==> config.mk <==
export PLATFORM = ihp-sg13g2
export DESIGN_NAME = if_id_queue
export DESIGN_NICKNAME = d
export VERILOG_FILES = /design/src/rtl/if_id_queue.sv
export SDC_FILE = /design/constraint.sdc
export NUM_CORES = 1
export LEC_CHECK = 0
export BUFFER_PORTS_ARGS = -buffer_cell sg13g2_buf_2
export CAP_MARGIN = 10
export CORE_MARGIN = 25
export CORE_UTILIZATION = 55
export CTS_CLUSTER_DIAMETER = 120
export CTS_CLUSTER_SIZE = 8
export DETAILED_ROUTE_END_ITERATION = 8
export PLACE_DENSITY_LB_ADDON = 0.2
export SLEW_MARGIN = 20
export SYNTH_ARGS = -nofsm -noshare
export SYNTH_HDL_FRONTEND = slang
export SYNTH_SLANG_ARGS = --single-unit
==> constraint.sdc <==
create_clock -name CLK -period 2.8 [get_ports CLK]
set_input_delay 0.42 -clock CLK [delete_from_list [all_inputs] [get_ports CLK]]
set_output_delay 0.42 -clock CLK [all_outputs]
set_load 0.05 [all_outputs]
==> src/rtl/if_id_queue.sv <==
`default_nettype none
// ============================================================================
// Module   : if_id_queue
// Purpose  : IF/ID boundary FIFO with hold/bubble/flush output register.
//            Optional same-edge empty-queue bypass: `define IFQ_BYPASS_EN
// Revision : 1.0 - initial release
// ============================================================================
module if_id_queue #(
    parameter int            IW       = 16,
    parameter int            AW       = 16,
    parameter int            DEPTH    = 4,
    parameter logic [IW-1:0] NOP      = 16'h0800,
    parameter logic [AW-1:0] PC_START = 16'h0000
) (
    input  logic                       CLK,
    input  logic                       RSTboot,
    input  logic                       fetch_valid,
    output logic                       fetch_ready,
    input  logic [IW-1:0]              instruction_in,
    input  logic [AW-1:0]              pc_in,
    input  logic                       flush,
    input  logic                       ramSlot,
    input  logic                       loadSlot,
    output logic [IW-1:0]              instruction_out,
    output logic [AW-1:0]              pc_out,
    output logic                       valid_out,
    output logic [$clog2(DEPTH+1)-1:0] count
);

    localparam int PW = $clog2(DEPTH);
    localparam int CW = $clog2(DEPTH+1);
    localparam int EW = IW + AW;
    localparam logic [CW-1:0] C_FULL = CW'(DEPTH);

    logic [EW-1:0] mem_q [DEPTH];
    logic [PW-1:0] wr_ptr_q, wr_ptr_d;
    logic [PW-1:0] rd_ptr_q, rd_ptr_d;
    logic [CW-1:0] count_q, count_d;
    logic [IW-1:0] instr_q, instr_d;
    logic [AW-1:0] pc_q, pc_d;
    logic          valid_q, valid_d;

    logic          empty;
    logic          advance;
    logic          bypass;
    logic          push;
    logic          pop;
    logic [EW-1:0] head;

    assign empty       = (count_q == '0);
    assign fetch_ready = (count_q != C_FULL);
    assign advance     = !flush && !ramSlot && !loadSlot;
    assign head        = mem_q[rd_ptr_q];

`ifdef IFQ_BYPASS_EN
    assign bypass = advance && empty && fetch_valid;
`else
    assign bypass = 1'b0;
`endif

    // A bypassed instruction goes straight to the output and never occupies a slot.
    assign push = fetch_valid && fetch_ready && !flush && !bypass;
    assign pop  = advance && !empty;

    always_comb begin
        instr_d  = instr_q;
        pc_d     = pc_q;
        valid_d  = valid_q;
        wr_ptr_d = push ? wr_ptr_q + PW'(1) : wr_ptr_q;
        rd_ptr_d = pop  ? rd_ptr_q + PW'(1) : rd_ptr_q;
        count_d  = count_q;
        case ({push, pop})
            2'b10:   count_d = count_q + CW'(1);
            2'b01:   count_d = count_q - CW'(1);
            default: count_d = count_q;
        endcase

        if (flush) begin
            instr_d  = NOP;
            valid_d  = 1'b0;
            wr_ptr_d = '0;
            rd_ptr_d = '0;
            count_d  = '0;
        end else if (ramSlot) begin
            instr_d = NOP;
            valid_d = 1'b0;
        end else if (loadSlot) begin
            valid_d = valid_q;
        end else if (!empty) begin
            instr_d = head[EW-1:AW];
            pc_d    = head[AW-1:0];
            valid_d = 1'b1;
        end else if (bypass) begin
            instr_d = instruction_in;
            pc_d    = pc_in;
            valid_d = 1'b1;
        end else begin
            instr_d = NOP;
            valid_d = 1'b0;
        end
    end

    always_ff @(posedge CLK) begin
        if (push) begin
            mem_q[wr_ptr_q] <= {instruction_in, pc_in};
        end
    end

    always_ff @(posedge CLK or negedge RSTboot) begin
        if (!RSTboot) begin
            wr_ptr_q <= '0;
            rd_ptr_q <= '0;
            count_q  <= '0;
            instr_q  <= NOP;
            pc_q     <= PC_START;
            valid_q  <= 1'b0;
        end else begin
            wr_ptr_q <= wr_ptr_d;
            rd_ptr_q <= rd_ptr_d;
            count_q  <= count_d;
            instr_q  <= instr_d;
            pc_q     <= pc_d;
            valid_q  <= valid_d;
        end
    end

    assign instruction_out = instr_q;
    assign pc_out          = pc_q;
    assign valid_out       = valid_q;
    assign count           = count_q;

endmodule
`default_nettype wire

Yosys cells after proc, flatten, opt, wreduce, memory -nomap -nowiden. Memories as Yosys holds them, arrays and structs flattened. Index checks and enable logic that the tools add are counted.

Mux-type cells: 17. Eq/ne operators: 4. Bitwise operators: 4. Add/subtract/negate cells: 4. Reduce and logical (&&, ||, !) cells: 14.

Operators with widths (number): $mux W16 (5); $mux W2 (4); $mux W1 (6); $ne A3 B3 Y1 const B (2); $pmux W3 S2 (1); $logic_and A1 B1 Y1 (5); $add A2 B1 Y2 const B (2); $logic_not A1 Y1 (4); $not A1 Y1 (4); $reduce_and A4 Y1 (1); $reduce_bool A2 Y1 (2); $add A3 B1 Y3 const B (1); $logic_not A3 Y1 (1); $mux W3 (1); $reduce_bool A3 Y1 (1); $sub A3 B1 Y3 const B (1); $eq A2 B1 Y1 const B (1); $eq A2 B2 Y1 const B (1).

Memory bits (writable): 128. Flip-flop bits (word level): 40. Input port bits: 38. Logic and storage cells: 50. Memories: 1.

Memory list: mem_q (depth 4, bits a word 32, read ports 1, clocked after memory_dff 0, wr ports 1, line 35) `logic [EW-1:0] mem_q [DEPTH];`.

Depth between registers and ports, before layout. Gate-level depths: netlist of the first run.

Depth after elaboration: 7. Mapped depth: 7. Gate-level depth less buffers: 4.

Worst setup path before layout of the first run. OpenSTA, ideal clock, no wires.

Path type: flip-flop to flip-flop. Start: register count_q[1], in the netlist count[1]. End: memory mem_q[0][0] in the netlist's numbering. Data required time: 2.683 ns. Arrival: 1.210 ns. Setup slack: 1.473 ns. Setup time: 0.117 ns. Cell stages (with the launch flop): 8. Cells stage by stage: dfrbpq_1 -> buf_4 -> nor2_2 -> nand2_1 -> and2_1 -> buf_4 -> buf_8 -> mux2_1.

Cells in the longest elaborated chain, start to end: 5.

Ends and longest elaborated chain: start, declared (line 38) `logic [CW-1:0] count_q, count_d;`; start signal, assigned (line 120) `count_q <= count_d;`; $ne A3 B3 Y1 (line 51) `assign fetch_ready = (count_q != C_FULL);`; via fetch_ready (line 18) `output logic fetch_ready,`; $logic_and A1 B1 Y1 (2 in series) (line 62) `assign push = fetch_valid && fetch_ready && !flush && !bypass;`; $mux W1 (line 104) `if (push) begin`; $mux W1 (not written as such) (line 105) `mem_q[wr_ptr_q] <= {instruction_in, pc_in};`; end, declared (line 35).

The timed path passes the listed nets, and every way through them passes these cells.

Worst setup path in the final report of the first run.
Start: register count_q[1], in the netlist count[1]. End: register instr_q[3], in the netlist instruction_out[3].

Cells in the longest elaborated chain, start to end: 5.

Ends and longest elaborated chain: $logic_not A3 Y1 (line 50) `assign empty = (count_q == '0);`; $mux W16 (line 89) `end else if (!empty) begin`; $mux W16 (line 87) `end else if (loadSlot) begin`; $mux W16 (line 84) `end else if (ramSlot) begin`; $mux W16 (line 78) `if (flush) begin`; end signal, assigned (line 121) `instr_q <= instr_d;`; end, declared (line 39) `logic [IW-1:0] instr_q, instr_d;`.

No other way between the ends. The select of a mux whose other input is x is not followed. A chain may end at the register's enable or synchronous reset.

==> results of run 1 <==
per-stage QoR:
stage | instance area, um^2 | hold slack (ns) | power [mW] | std cells | util [%]
6_report | 16300 | 0.266 | 7.85 | 731 | 67.2
5_1_grt | 16300 | 0.241 | 8.11 | 731 | 67.2
4_1_cts | 16300 | 0.233 | 7.89 | 731 | 67.2
3_5_place_dp | 14800 | 0.309 | 5.40 | 674 | 60.9
3_3_place_gp | 14800 | 0.295 | 5.36 | 674 | 60.9
2_1_floorplan | 14500 | 0.293 | 5.11 | 588 | -
sequential cells by signal (all words and copies together) (netlist names):
name / count
instruction_out: 16
pc_out: 16
mem_q: 128
rd_ptr_q: 2
valid_out: 1
count: 3
wr_ptr_q: 2
report_power, final:
group          switching (mW)  total (mW)  internal [mW]
clock network           0.783        2.49           1.70
registers               0.237        4.39           4.15
logic                   0.452       0.975          0.523
total                    1.47        7.85           6.38
cell families after synthesis:
logic type      after synthesis
mux                         178
compound gates               27
simple gates                 29
other cells                   1
flops                       168
xor+xnor                      2
buf+inv                      56
area by class of cell:
type / count / area (um^2)
inverters: 22 / 120
tie cells: 128 / 929
flip-flops and latches: 168 / 8230
multi-input cells: 236 / 4470
clock buffers: 49 / 1500
fillers: 1057 / 7940
repair buffers: 120 / 1010
clock inverters: 8 / 43.5
worst min-delay path by stage:
stage	from	end	slack (ns)
final	instruction_in[14]	mem_q[1][30]	0.27
after global placement	instruction_out[14]	instruction_out[14]	0.30
after global routing	pc_in[7]	mem_q[2][7]	0.24
after detailed placement	pc_out[11]	pc_out[11]	0.31
after CTS	instruction_in[7]	mem_q[3][23]	0.23
after floorplan	instruction_out[11]	instruction_out[11]	0.29
synthesized netlist by cell type (all sizes together) (2+ instances only):
library cell	n	share of area, %
or2	3	0.20
a21o	2	0.19
xnor2	2	0.21
a22oi	16	1.3
nand3b	2	0.19
and2	2	0.13
buf	34	5.7
dfrbpq	168	61
nand2	3	0.16
inv	22	0.88
nor2	5	0.29
nand3	4	0.27
nand2b	4	0.31
mux2	146	19
mux4	32	9.0
a21oi	5	0.37
nor3	4	0.32
o21ai	3	0.20
metal layers:
metal / vias up / track usage [%] / wire length (um)
Metal1: 2255 / - / -
Metal2: 1921 / 17.7 / 12000
Metal3: 43 / 11.7 / 10000
Metal4: 2 / 0 / 243
Metal5: - / 0 / 10
==> flow_metrics.env, run 1 <==
export IMPL_dr_pass1_iters=4
export IMPL_cp_cell_sequence="buf_1 > nor3_1 > nor4_1 > buf_1 > buf_1 > a22oi_1 > inv_1"
export IMPL_grt_pass1_wl_mm=34.9
export IMPL_yosysSeqAreaShare_pct=60.5
export IMPL_detail_route_vias_per_cell=5.77
export IMPL_status="finished, violations left"
export IMPL_hpwl_mm=16.6
export IMPL_critical_path_slowest_cell="nor4_1"
export IMPL_rsz0062_at_grt="no"
export IMPL_muxShareOfSynthArea_pct=28.5
export IMPL_num_rows=41
export IMPL_end_kind="flop"
export IMPL_cts_tree="built"
export IMPL_required_ns=3.05
export IMPL_io_pins=75
export IMPL_synth_comb_area_leader="multiplexers"
export IMPL_maxCapViolCount=0
export IMPL_layout_common_cells="dfrbpq_1, mux2_1, tiehi"
export IMPL_fp_dieW_um=207
export IMPL_drcViolationCount=0
export IMPL_gp_congestion=0.518
export IMPL_path_class="reg2reg"
export IMPL_die_area_um2=42900
export IMPL_antenna_cells=0
export IMPL_r2r_end="instruction_out[3]"
export IMPL_root_buffer="buf_8"
export IMPL_finClkSkew_ns=0.00480
export IMPL_crit_family="buffers and inverters"
export IMPL_clockBufferDepth=3
export IMPL_peakVddDrop_mv=5.46
export IMPL_reg2reg_depth=7
export IMPL_synthFlopType="dfrbpq_1"
export IMPL_taps=0
export IMPL_synth_cell_area_um2=13600
export IMPL_fin_crit_ns=1.66
export IMPL_drv_fanout=1
export IMPL_numCtsBuffers=49
export IMPL_cp_num_buf_inv=4
export IMPL_worstPathArrival_ns=1.91
export IMPL_critPathMaxFanout=8
export IMPL_cpMostUsedCell="buf_1"
export IMPL_drive_gt1_share_pct=17.6
export IMPL_nets=763
export IMPL_r2r_start="count[1]"
export IMPL_rrSetupSlack_ns=1.14
export IMPL_clk_pin_slew_ns=0.03
export IMPL_pre_cts_ws_ns=1.02
export IMPL_grt_pass1_vias=4775
export IMPL_start_util_pct=56.1
export IMPL_fmax_mhz=603
export IMPL_drt_iter0_markers=175
export IMPL_post_route_period_util_pct=59.2
export IMPL_coreArea_um2=24300
export IMPL_avgSynthCellArea_um2=29.5
export IMPL_final_hold_viol_count=0
export IMPL_synth_compound_area_share_pct=2.14
export IMPL_p_per_area_nw_per_um2=482
export IMPL_slew_headroom_pct=78.2
export IMPL_io_buffers=74
export IMPL_cpPeakStageDelay_ns=0.44
export IMPL_synthCells=461
export IMPL_die_y_um=207
export IMPL_cts_hold_buf=0
export IMPL_routed_wl_mm=22.3
export IMPL_hold_depth=2
export IMPL_synth_distinct_cells=30
export IMPL_hold_path_class="in2reg"
export IMPL_postCtsSetupBuffers=0
export IMPL_tns_ns=0
export IMPL_startpoint_type="flop"
export IMPL_p_leak_nw=622
export IMPL_ys_ff_latch=168
export IMPL_violations="max-fanout violations"
export IMPL_vias=4221
export IMPL_layout_cells_most_common="dfrbpq_1"
export IMPL_overflow=0
export IMPL_setup_worst_path_end="instruction_out[3]"
export IMPL_drtAntennaViolNets=0
export IMPL_antenna_found_initial=0
export IMPL_startpoint="count[1]"
export IMPL_clk_latency_ns=0.37
export IMPL_setup_slack_ns=1.14
export IMPL_cts_resized=0
export IMPL_setup_violations=0
export IMPL_synthXorXnorAreaFrac_pct=0.214
export IMPL_cts_htree_levels=5
export IMPL_worst_slew_pin_slew_ns=0.546
export IMPL_synthToLayoutAreaGrowth_pct=20.0
export IMPL_synth_simple_gate_area_share_pct=2.04
export IMPL_grt_max_degree=17
export IMPL_crit_cells=7
export IMPL_drv_slew=0
export IMPL_yosysWarnings=1
export IMPL_cts_sinks=168
export IMPL_wl_per_cell_um=30.5
export IMPL_grtUsageTotal_pct=7.19
Note: power is estimated with default switching activity, not from simulation.
==> inputs of run 2 (changes only) <==
--- a/config.mk
+++ b/config.mk
@@ -5,6 +5,7 @@
 export SDC_FILE = /design/constraint.sdc
 export NUM_CORES = 1
 export LEC_CHECK = 0
+export ABC_AREA = 1
 export BUFFER_PORTS_ARGS = -buffer_cell sg13g2_buf_2
 export CAP_MARGIN = 10
 export CORE_MARGIN = 25
==> constraint.sdc (replaced) <==
create_clock -name CLK -period 1.6 [get_ports CLK]
set_input_delay 0.24 -clock CLK [delete_from_list [all_inputs] [get_ports CLK]]
set_output_delay 0.24 -clock CLK [all_outputs]
set_load 0.05 [all_outputs]
==> run 2 against run 1 <==
  * The flow still finishes with violations (max-fanout violations)
  * Sequential cell count stayed put
  * Clock power increased by 75%
  * Register-to-register slack got worse by 0.88 ns
  * Critical path type unchanged
  * Highest routed layer unchanged
==> flow_metrics.env, run 2 <==
export IMPL_synthFlopType="dfrbpq_1"
export IMPL_cts_tree="built"
export IMPL_wl_per_cell_um=22.9
export IMPL_io_pins=75
export IMPL_status="finished, violations left"
export IMPL_final_core_util_pct=69.4
export IMPL_clockBufferDepth=3
export IMPL_yosysMostFrequentCell="nand2_1"
export IMPL_coreArea_um2=24600
export IMPL_synth_cell_area_um2=14000
export IMPL_path_class="reg2reg"
export IMPL_setup_slack_ns=0.260
export IMPL_synth_top_area_share_pct=58.7
export IMPL_power_mw=14.4
export IMPL_cts_resized=0
export IMPL_gp_congestion=0.501
export IMPL_rsz0062_at_grt="no"
export IMPL_root_buffer="buf_8"
export IMPL_fin_crit_ns=1.34
export IMPL_cp_num_buf_inv=3
export IMPL_fin_area_um2=17100
export IMPL_avgSynthCellArea_um2=17.0
export IMPL_io_buffers=74
export IMPL_antenna_cells=0
export IMPL_yosysWarnings=1
export IMPL_swShare_pct=21.7
export IMPL_fill_cells=1176
export IMPL_critical_path_slowest_cell="dfrbpq_1"
export IMPL_largest_reg_flops=128
export IMPL_synthToLayoutAreaGrowth_pct=21.8
export IMPL_cts_hold_buf=0
export IMPL_layout_cells_most_common="nand2_1"
export IMPL_synth_commonest_cells="nand2_1, o21ai_1, dfrbpq_1"
export IMPL_placed_area_um2=15500
export IMPL_postCtsSetupBuffers=0
export IMPL_power_frac_comb_pct=13.7
export IMPL_cts_htree_levels=5
export IMPL_required_ns=1.83
export IMPL_drtAntennaViolNets=0
export IMPL_drt_iter0_markers=293
export IMPL_clk_pin_slew_ns=0.03
export IMPL_violations="max-fanout violations"
export IMPL_yosysTopAreaCell="dfrbpq_1"
export IMPL_clk_latency_ns=0.37
export IMPL_detail_route_vias_per_cell=5.50
export IMPL_cts_sinks=168
export IMPL_grtUsageTotal_pct=7.82
export IMPL_drv_fanout=1
export IMPL_die_y_um=210
export IMPL_maxCapViolCount=0
export IMPL_setup_violations=0
export IMPL_routed_wl_mm=25.8
export IMPL_start_util_pct=57.0
export IMPL_drv_slew=0
export IMPL_die_area_um2=44000
export IMPL_grt_max_degree=17
export IMPL_whs_ns=0.0540
export IMPL_synth_compound_area_share_pct=19.6
export IMPL_hpwl_mm=19.2
export IMPL_drcViolationCount=0
export IMPL_pre_cts_ws_ns=0.263
export IMPL_worst_slew_pin_slew_ns=0.248
export IMPL_post_route_period_util_pct=83.7
export IMPL_fmax_mhz=746
export IMPL_synth_simple_gate_area_share_pct=12.7
export IMPL_startpoint_type="flop"
export IMPL_dr_pass1_iters=4
export IMPL_taps=0
export IMPL_cpPeakStageDelay_ns=0.24
export IMPL_p_per_area_nw_per_um2=842
export IMPL_critPathMaxFanout=8
export IMPL_p_sw_mw=3.12
export IMPL_muxShareOfSynthArea_pct=0
export IMPL_layout_common_cells="nand2_1, o21ai_1, dfrbpq_1"
export IMPL_end_kind="flop"
export IMPL_regMostFlops="mem_q"
export IMPL_p_leak_nw=579
export IMPL_clock_power_share_pct=30.3
export IMPL_pwr_share_seq_pct=56.0
export IMPL_synthCells=827
export IMPL_stdcell_count=1123
export IMPL_crit_family="simple AND/OR/NAND/NOR gates"
export IMPL_dp_cells=1066
export IMPL_ys_ff_latch=168
export IMPL_finClkSkew_ns=0.00491
export IMPL_synthXorXnorAreaFrac_pct=0.103
export IMPL_p_int_mw=11.3
export IMPL_antenna_found_initial=0
export IMPL_tns_ns=0
export IMPL_num_rows=41
export IMPL_worstPathArrival_ns=1.57
export IMPL_vias=6173
export IMPL_synth_comb_area_leader="compound AO/OA/AOI/OAI gates"
export IMPL_drive_gt1_share_pct=13.7
export IMPL_peakVddDrop_mv=8.60
export IMPL_synth_area_leaders="dfrbpq_1, o21ai_1, nand2_1"
export IMPL_fp_dieW_um=210
export IMPL_numCtsBuffers=49
export IMPL_yosysSeqAreaShare_pct=58.7
export IMPL_cp_cell_sequence="nor2_2 > nand2_2 > nand2_2 > inv_2 > nand3_1 > buf_1 > buf_1 > o21ai_1"
export IMPL_final_hold_viol_count=0
export IMPL_grt_pass1_wl_mm=40.8
export IMPL_nets=1155
export IMPL_hold_path_class="in2reg"
export IMPL_overflow=0
export IMPL_grt_pass1_vias=6331
export IMPL_synth_distinct_cells=22
export IMPL_slew_headroom_pct=90.1
run 2: cell type report:
cell class	instances	area (um^2)	area share, %
inverter	75	428	2.51
multi-input combinational	525	4550	26.6
sequential	168	8230	48.2
tie	128	929	5.44
clock buffer	49	1500	8.80
clock inverter	8	43.5	0.255
timing repair buffer	170	1400	8.20
run 2: final timing paths:
| path | start | endpoint | slack, ns | cells after the start |
|---|---|---|---|---|
| max | count[0] | mem_q[2][10] | 0.26 | 8 |
| min | flush | rd_ptr_q[1] | 0.05 | 2 |
| max reg2reg | count[0] | mem_q[2][10] | 0.26 | 8 |
| min reg2reg | mem_q[1][29] | mem_q[1][29] | 0.29 | 2 |
| max in group asynchronous | RSTboot | instruction_out[9] | 1.00 | 3 |
| min in group asynchronous | RSTboot | instruction_out[3] | 0.14 | 1 |
run 2: worst reg2reg max path, delay by kind of cell, from the launching register on:
family / cells / stage delay (ns)
AO/OA/AOI/OAI: 1 / 0.12
AND/OR/NAND/NOR: 4 / 0.45
flip-flops: 1 / 0.24
buffers and inverters: 3 / 0.40
run 2: cell families after synthesis:
kind of cell	count (synthesis)
xor+xnor	1
simple gates	233
other cells	1
buf+inv	133
flops	168
compound gates	291
run 2: power by group through the flow:
stage / Sequential, mW / Clock (mW) / Combinational (mW)
after floorplan: 8.30 / 0 / 1.15
after global placement: 8.08 / 0 / 1.89
after detailed placement: 8.10 / 0 / 1.95
after CTS: 8.06 / 4.39 / 1.97
after global routing: 8.17 / 4.58 / 2.19
final: 8.05 / 4.36 / 1.97
run 2: metal layers:
layer / global-route usage [%] / routed length (um) / share of wire, % / vias to the layer above
Metal5: 0 / 26 / 0.10 / -
Metal4: 0.00980 / 380 / 1.5 / 6
Metal3: 13.1 / 11800 / 46 / 94
Metal2: 18.8 / 13500 / 53 / 2763
Metal1: - / - / - / 3310
==> inputs of run 3 (changes only) <==
==> constraint.sdc (replaced) <==
create_clock -name CLK -period 1.4 [get_ports CLK]
set_input_delay 0.21 -clock CLK [delete_from_list [all_inputs] [get_ports CLK]]
set_output_delay 0.21 -clock CLK [all_outputs]
set_load 0.05 [all_outputs]
==> run 3 against run 2 <==
  * The flow still finishes with violations (max-fanout violations)
  * Non-clock buffer count is 6 higher
  * Die area stayed put
  * Critical endpoint is now instruction_out[10]
  * Combinational power is 17% higher
  * Global-route usage is 0.061 points higher
==> flow_metrics.env, run 3 (synthesis gave the netlist of run 2 again) <==
export IMPL_worst_slew_pin_slew_ns=0.250
export IMPL_grt_pass1_wl_mm=41.0
export IMPL_critical_path_slowest_cell="dfrbpq_1"
export IMPL_drtAntennaViolNets=0
export IMPL_hold_path_class="in2reg"
export IMPL_rrSetupSlack_ns=0.12
export IMPL_maxCapViolCount=0
export IMPL_status="finished, violations left"
export IMPL_cts_resized=0
export IMPL_startpoint_type="flop"
export IMPL_cp_cell_sequence="buf_2 > buf_8 > buf_1 > buf_1 > a21o_1 > a21oi_1 > o21ai_1"
export IMPL_dr_pass1_iters=4
export IMPL_setup_violations=0
export IMPL_cts_tree="built"
export IMPL_routed_wl_mm=26.2
export IMPL_violations="max-fanout violations"
export IMPL_detail_route_vias_per_cell=5.42
export IMPL_hpwl_mm=19.6
export IMPL_drv_fanout=1
export IMPL_coreArea_um2=24600
export IMPL_crit_family="buffers and inverters"
export IMPL_clockBufferDepth=3
export IMPL_cp_num_buf_inv=4
export IMPL_num_rows=41
export IMPL_p_per_area_nw_per_um2=952
export IMPL_stdcell_count=1129
export IMPL_register_area_um2=8230
export IMPL_p_leak_nw=576
export IMPL_antenna_found_initial=0
export IMPL_rsz0062_at_grt="no"
export IMPL_final_hold_viol_count=0
export IMPL_finClkSkew_ns=0.00808
export IMPL_die_area_um2=44000
export IMPL_fp_dieW_um=210
export IMPL_io_pins=75
export IMPL_cts_hold_buf=0
export IMPL_worstPathArrival_ns=1.53
export IMPL_nets=1161
export IMPL_end_kind="flop"
export IMPL_slew_headroom_pct=90.0
export IMPL_taps=0
export IMPL_layout_common_cells="nand2_1, o21ai_1, dfrbpq_1"
export IMPL_drt_iter0_markers=250
export IMPL_gp_congestion=0.503
export IMPL_cpPeakStageDelay_ns=0.28
export IMPL_overflow=0
export IMPL_layout_cells_most_common="nand2_1"
export IMPL_dp_cells=1072
export IMPL_required_ns=1.65
export IMPL_numCtsBuffers=49
export IMPL_cts_sinks=168
export IMPL_drive_gt1_share_pct=14.8
export IMPL_fmax_mhz=779
export IMPL_synthToLayoutAreaGrowth_pct=23.3
export IMPL_postCtsSetupBuffers=0
export IMPL_critPathMaxFanout=8
export IMPL_fill_cells=1143
export IMPL_grt_pass1_vias=6243
export IMPL_multiInputGateArea_um2=4550
export IMPL_drcViolationCount=0
export IMPL_cpMostUsedCell="buf_1"
export IMPL_path_class="reg2reg"
export IMPL_post_route_period_util_pct=91.7
export IMPL_clk_latency_ns=0.38
export IMPL_vias=6119
export IMPL_cts_htree_levels=5
export IMPL_start_util_pct=57.0
export IMPL_peakVddDrop_mv=12.4
export IMPL_wl_per_cell_um=23.2
export IMPL_die_y_um=210
export IMPL_clk_pin_slew_ns=0.03
export IMPL_fin_crit_ns=1.28
export IMPL_io_buffers=74
export IMPL_antenna_cells=0
export IMPL_drv_slew=0
export IMPL_largest_reg_flops=128
export IMPL_regMostFlops="mem_q"
export IMPL_grtUsageTotal_pct=7.88
export IMPL_grt_max_degree=17
export IMPL_tns_ns=0
export IMPL_root_buffer="buf_8"
-- run 3: cell types whose count changed in the layout (fill, tap and decap cells not counted), sizes merged --
cell	previous run	this run
buf	219	225
-- run 3: per-stage QoR --
| stage | util (%) | hold WS [ns] | setup slack [ns] | area [um^2] | power (mW) |
|---|---|---|---|---|---|
| floorplan | - | 0.265 | 0.174 | 15000 | 10.8 |
| global placement | 63.9 | 0.275 | 0.172 | 15700 | 11.4 |
| detailed placement | 63.9 | 0.280 | 0.118 | 15700 | 11.6 |
| CTS | 70.2 | 0.00845 | 0.0956 | 17300 | 16.5 |
| global route | 70.2 | 0.00900 | 0.0168 | 17300 | 17.1 |
| finish | 70.2 | 0.0273 | 0.116 | 17300 | 16.5 |
-- run 3: final timing paths --
kind                               startpoint                   to  cells past startpoint
setup / recovery                  rd_ptr_q[0]  instruction_out[10]                      7
hold / removal                          flush          rd_ptr_q[1]                      2
setup reg to reg                  rd_ptr_q[0]  instruction_out[10]                      7
hold reg to reg            instruction_out[4]   instruction_out[4]                      2
max in group asynchronous             RSTboot            pc_out[0]                      3
min in group asynchronous             RSTboot   instruction_out[2]                      1
-- run 3: final cells by class --
class / instances / share of cell area [%]
Inverter: 75 / 2.48
Clock buffer: 49 / 8.70
Timing Repair Buffer: 176 / 9.28
Clock inverter: 8 / 0.252
Tie cell: 128 / 5.37
Sequential cell: 168 / 47.6
Multi-Input combinational cell: 525 / 26.3
-- run 3: power by group --
group / internal, mW / switching (mW)
combinational: 0.843 / 1.46
clock: 3.40 / 1.55
sequential: 8.66 / 0.548
total: 12.9 / 3.57
-- run 3: per-layer routing --
layer / track usage (%) / wire length (um) / vias to the layer above
Metal2: 19.3 / 14100 / 2704
Metal3: 12.8 / 11700 / 81
Metal4: 0 / 363 / 0
Metal1: - / - / 3334
Metal5: 0 / 0 / -
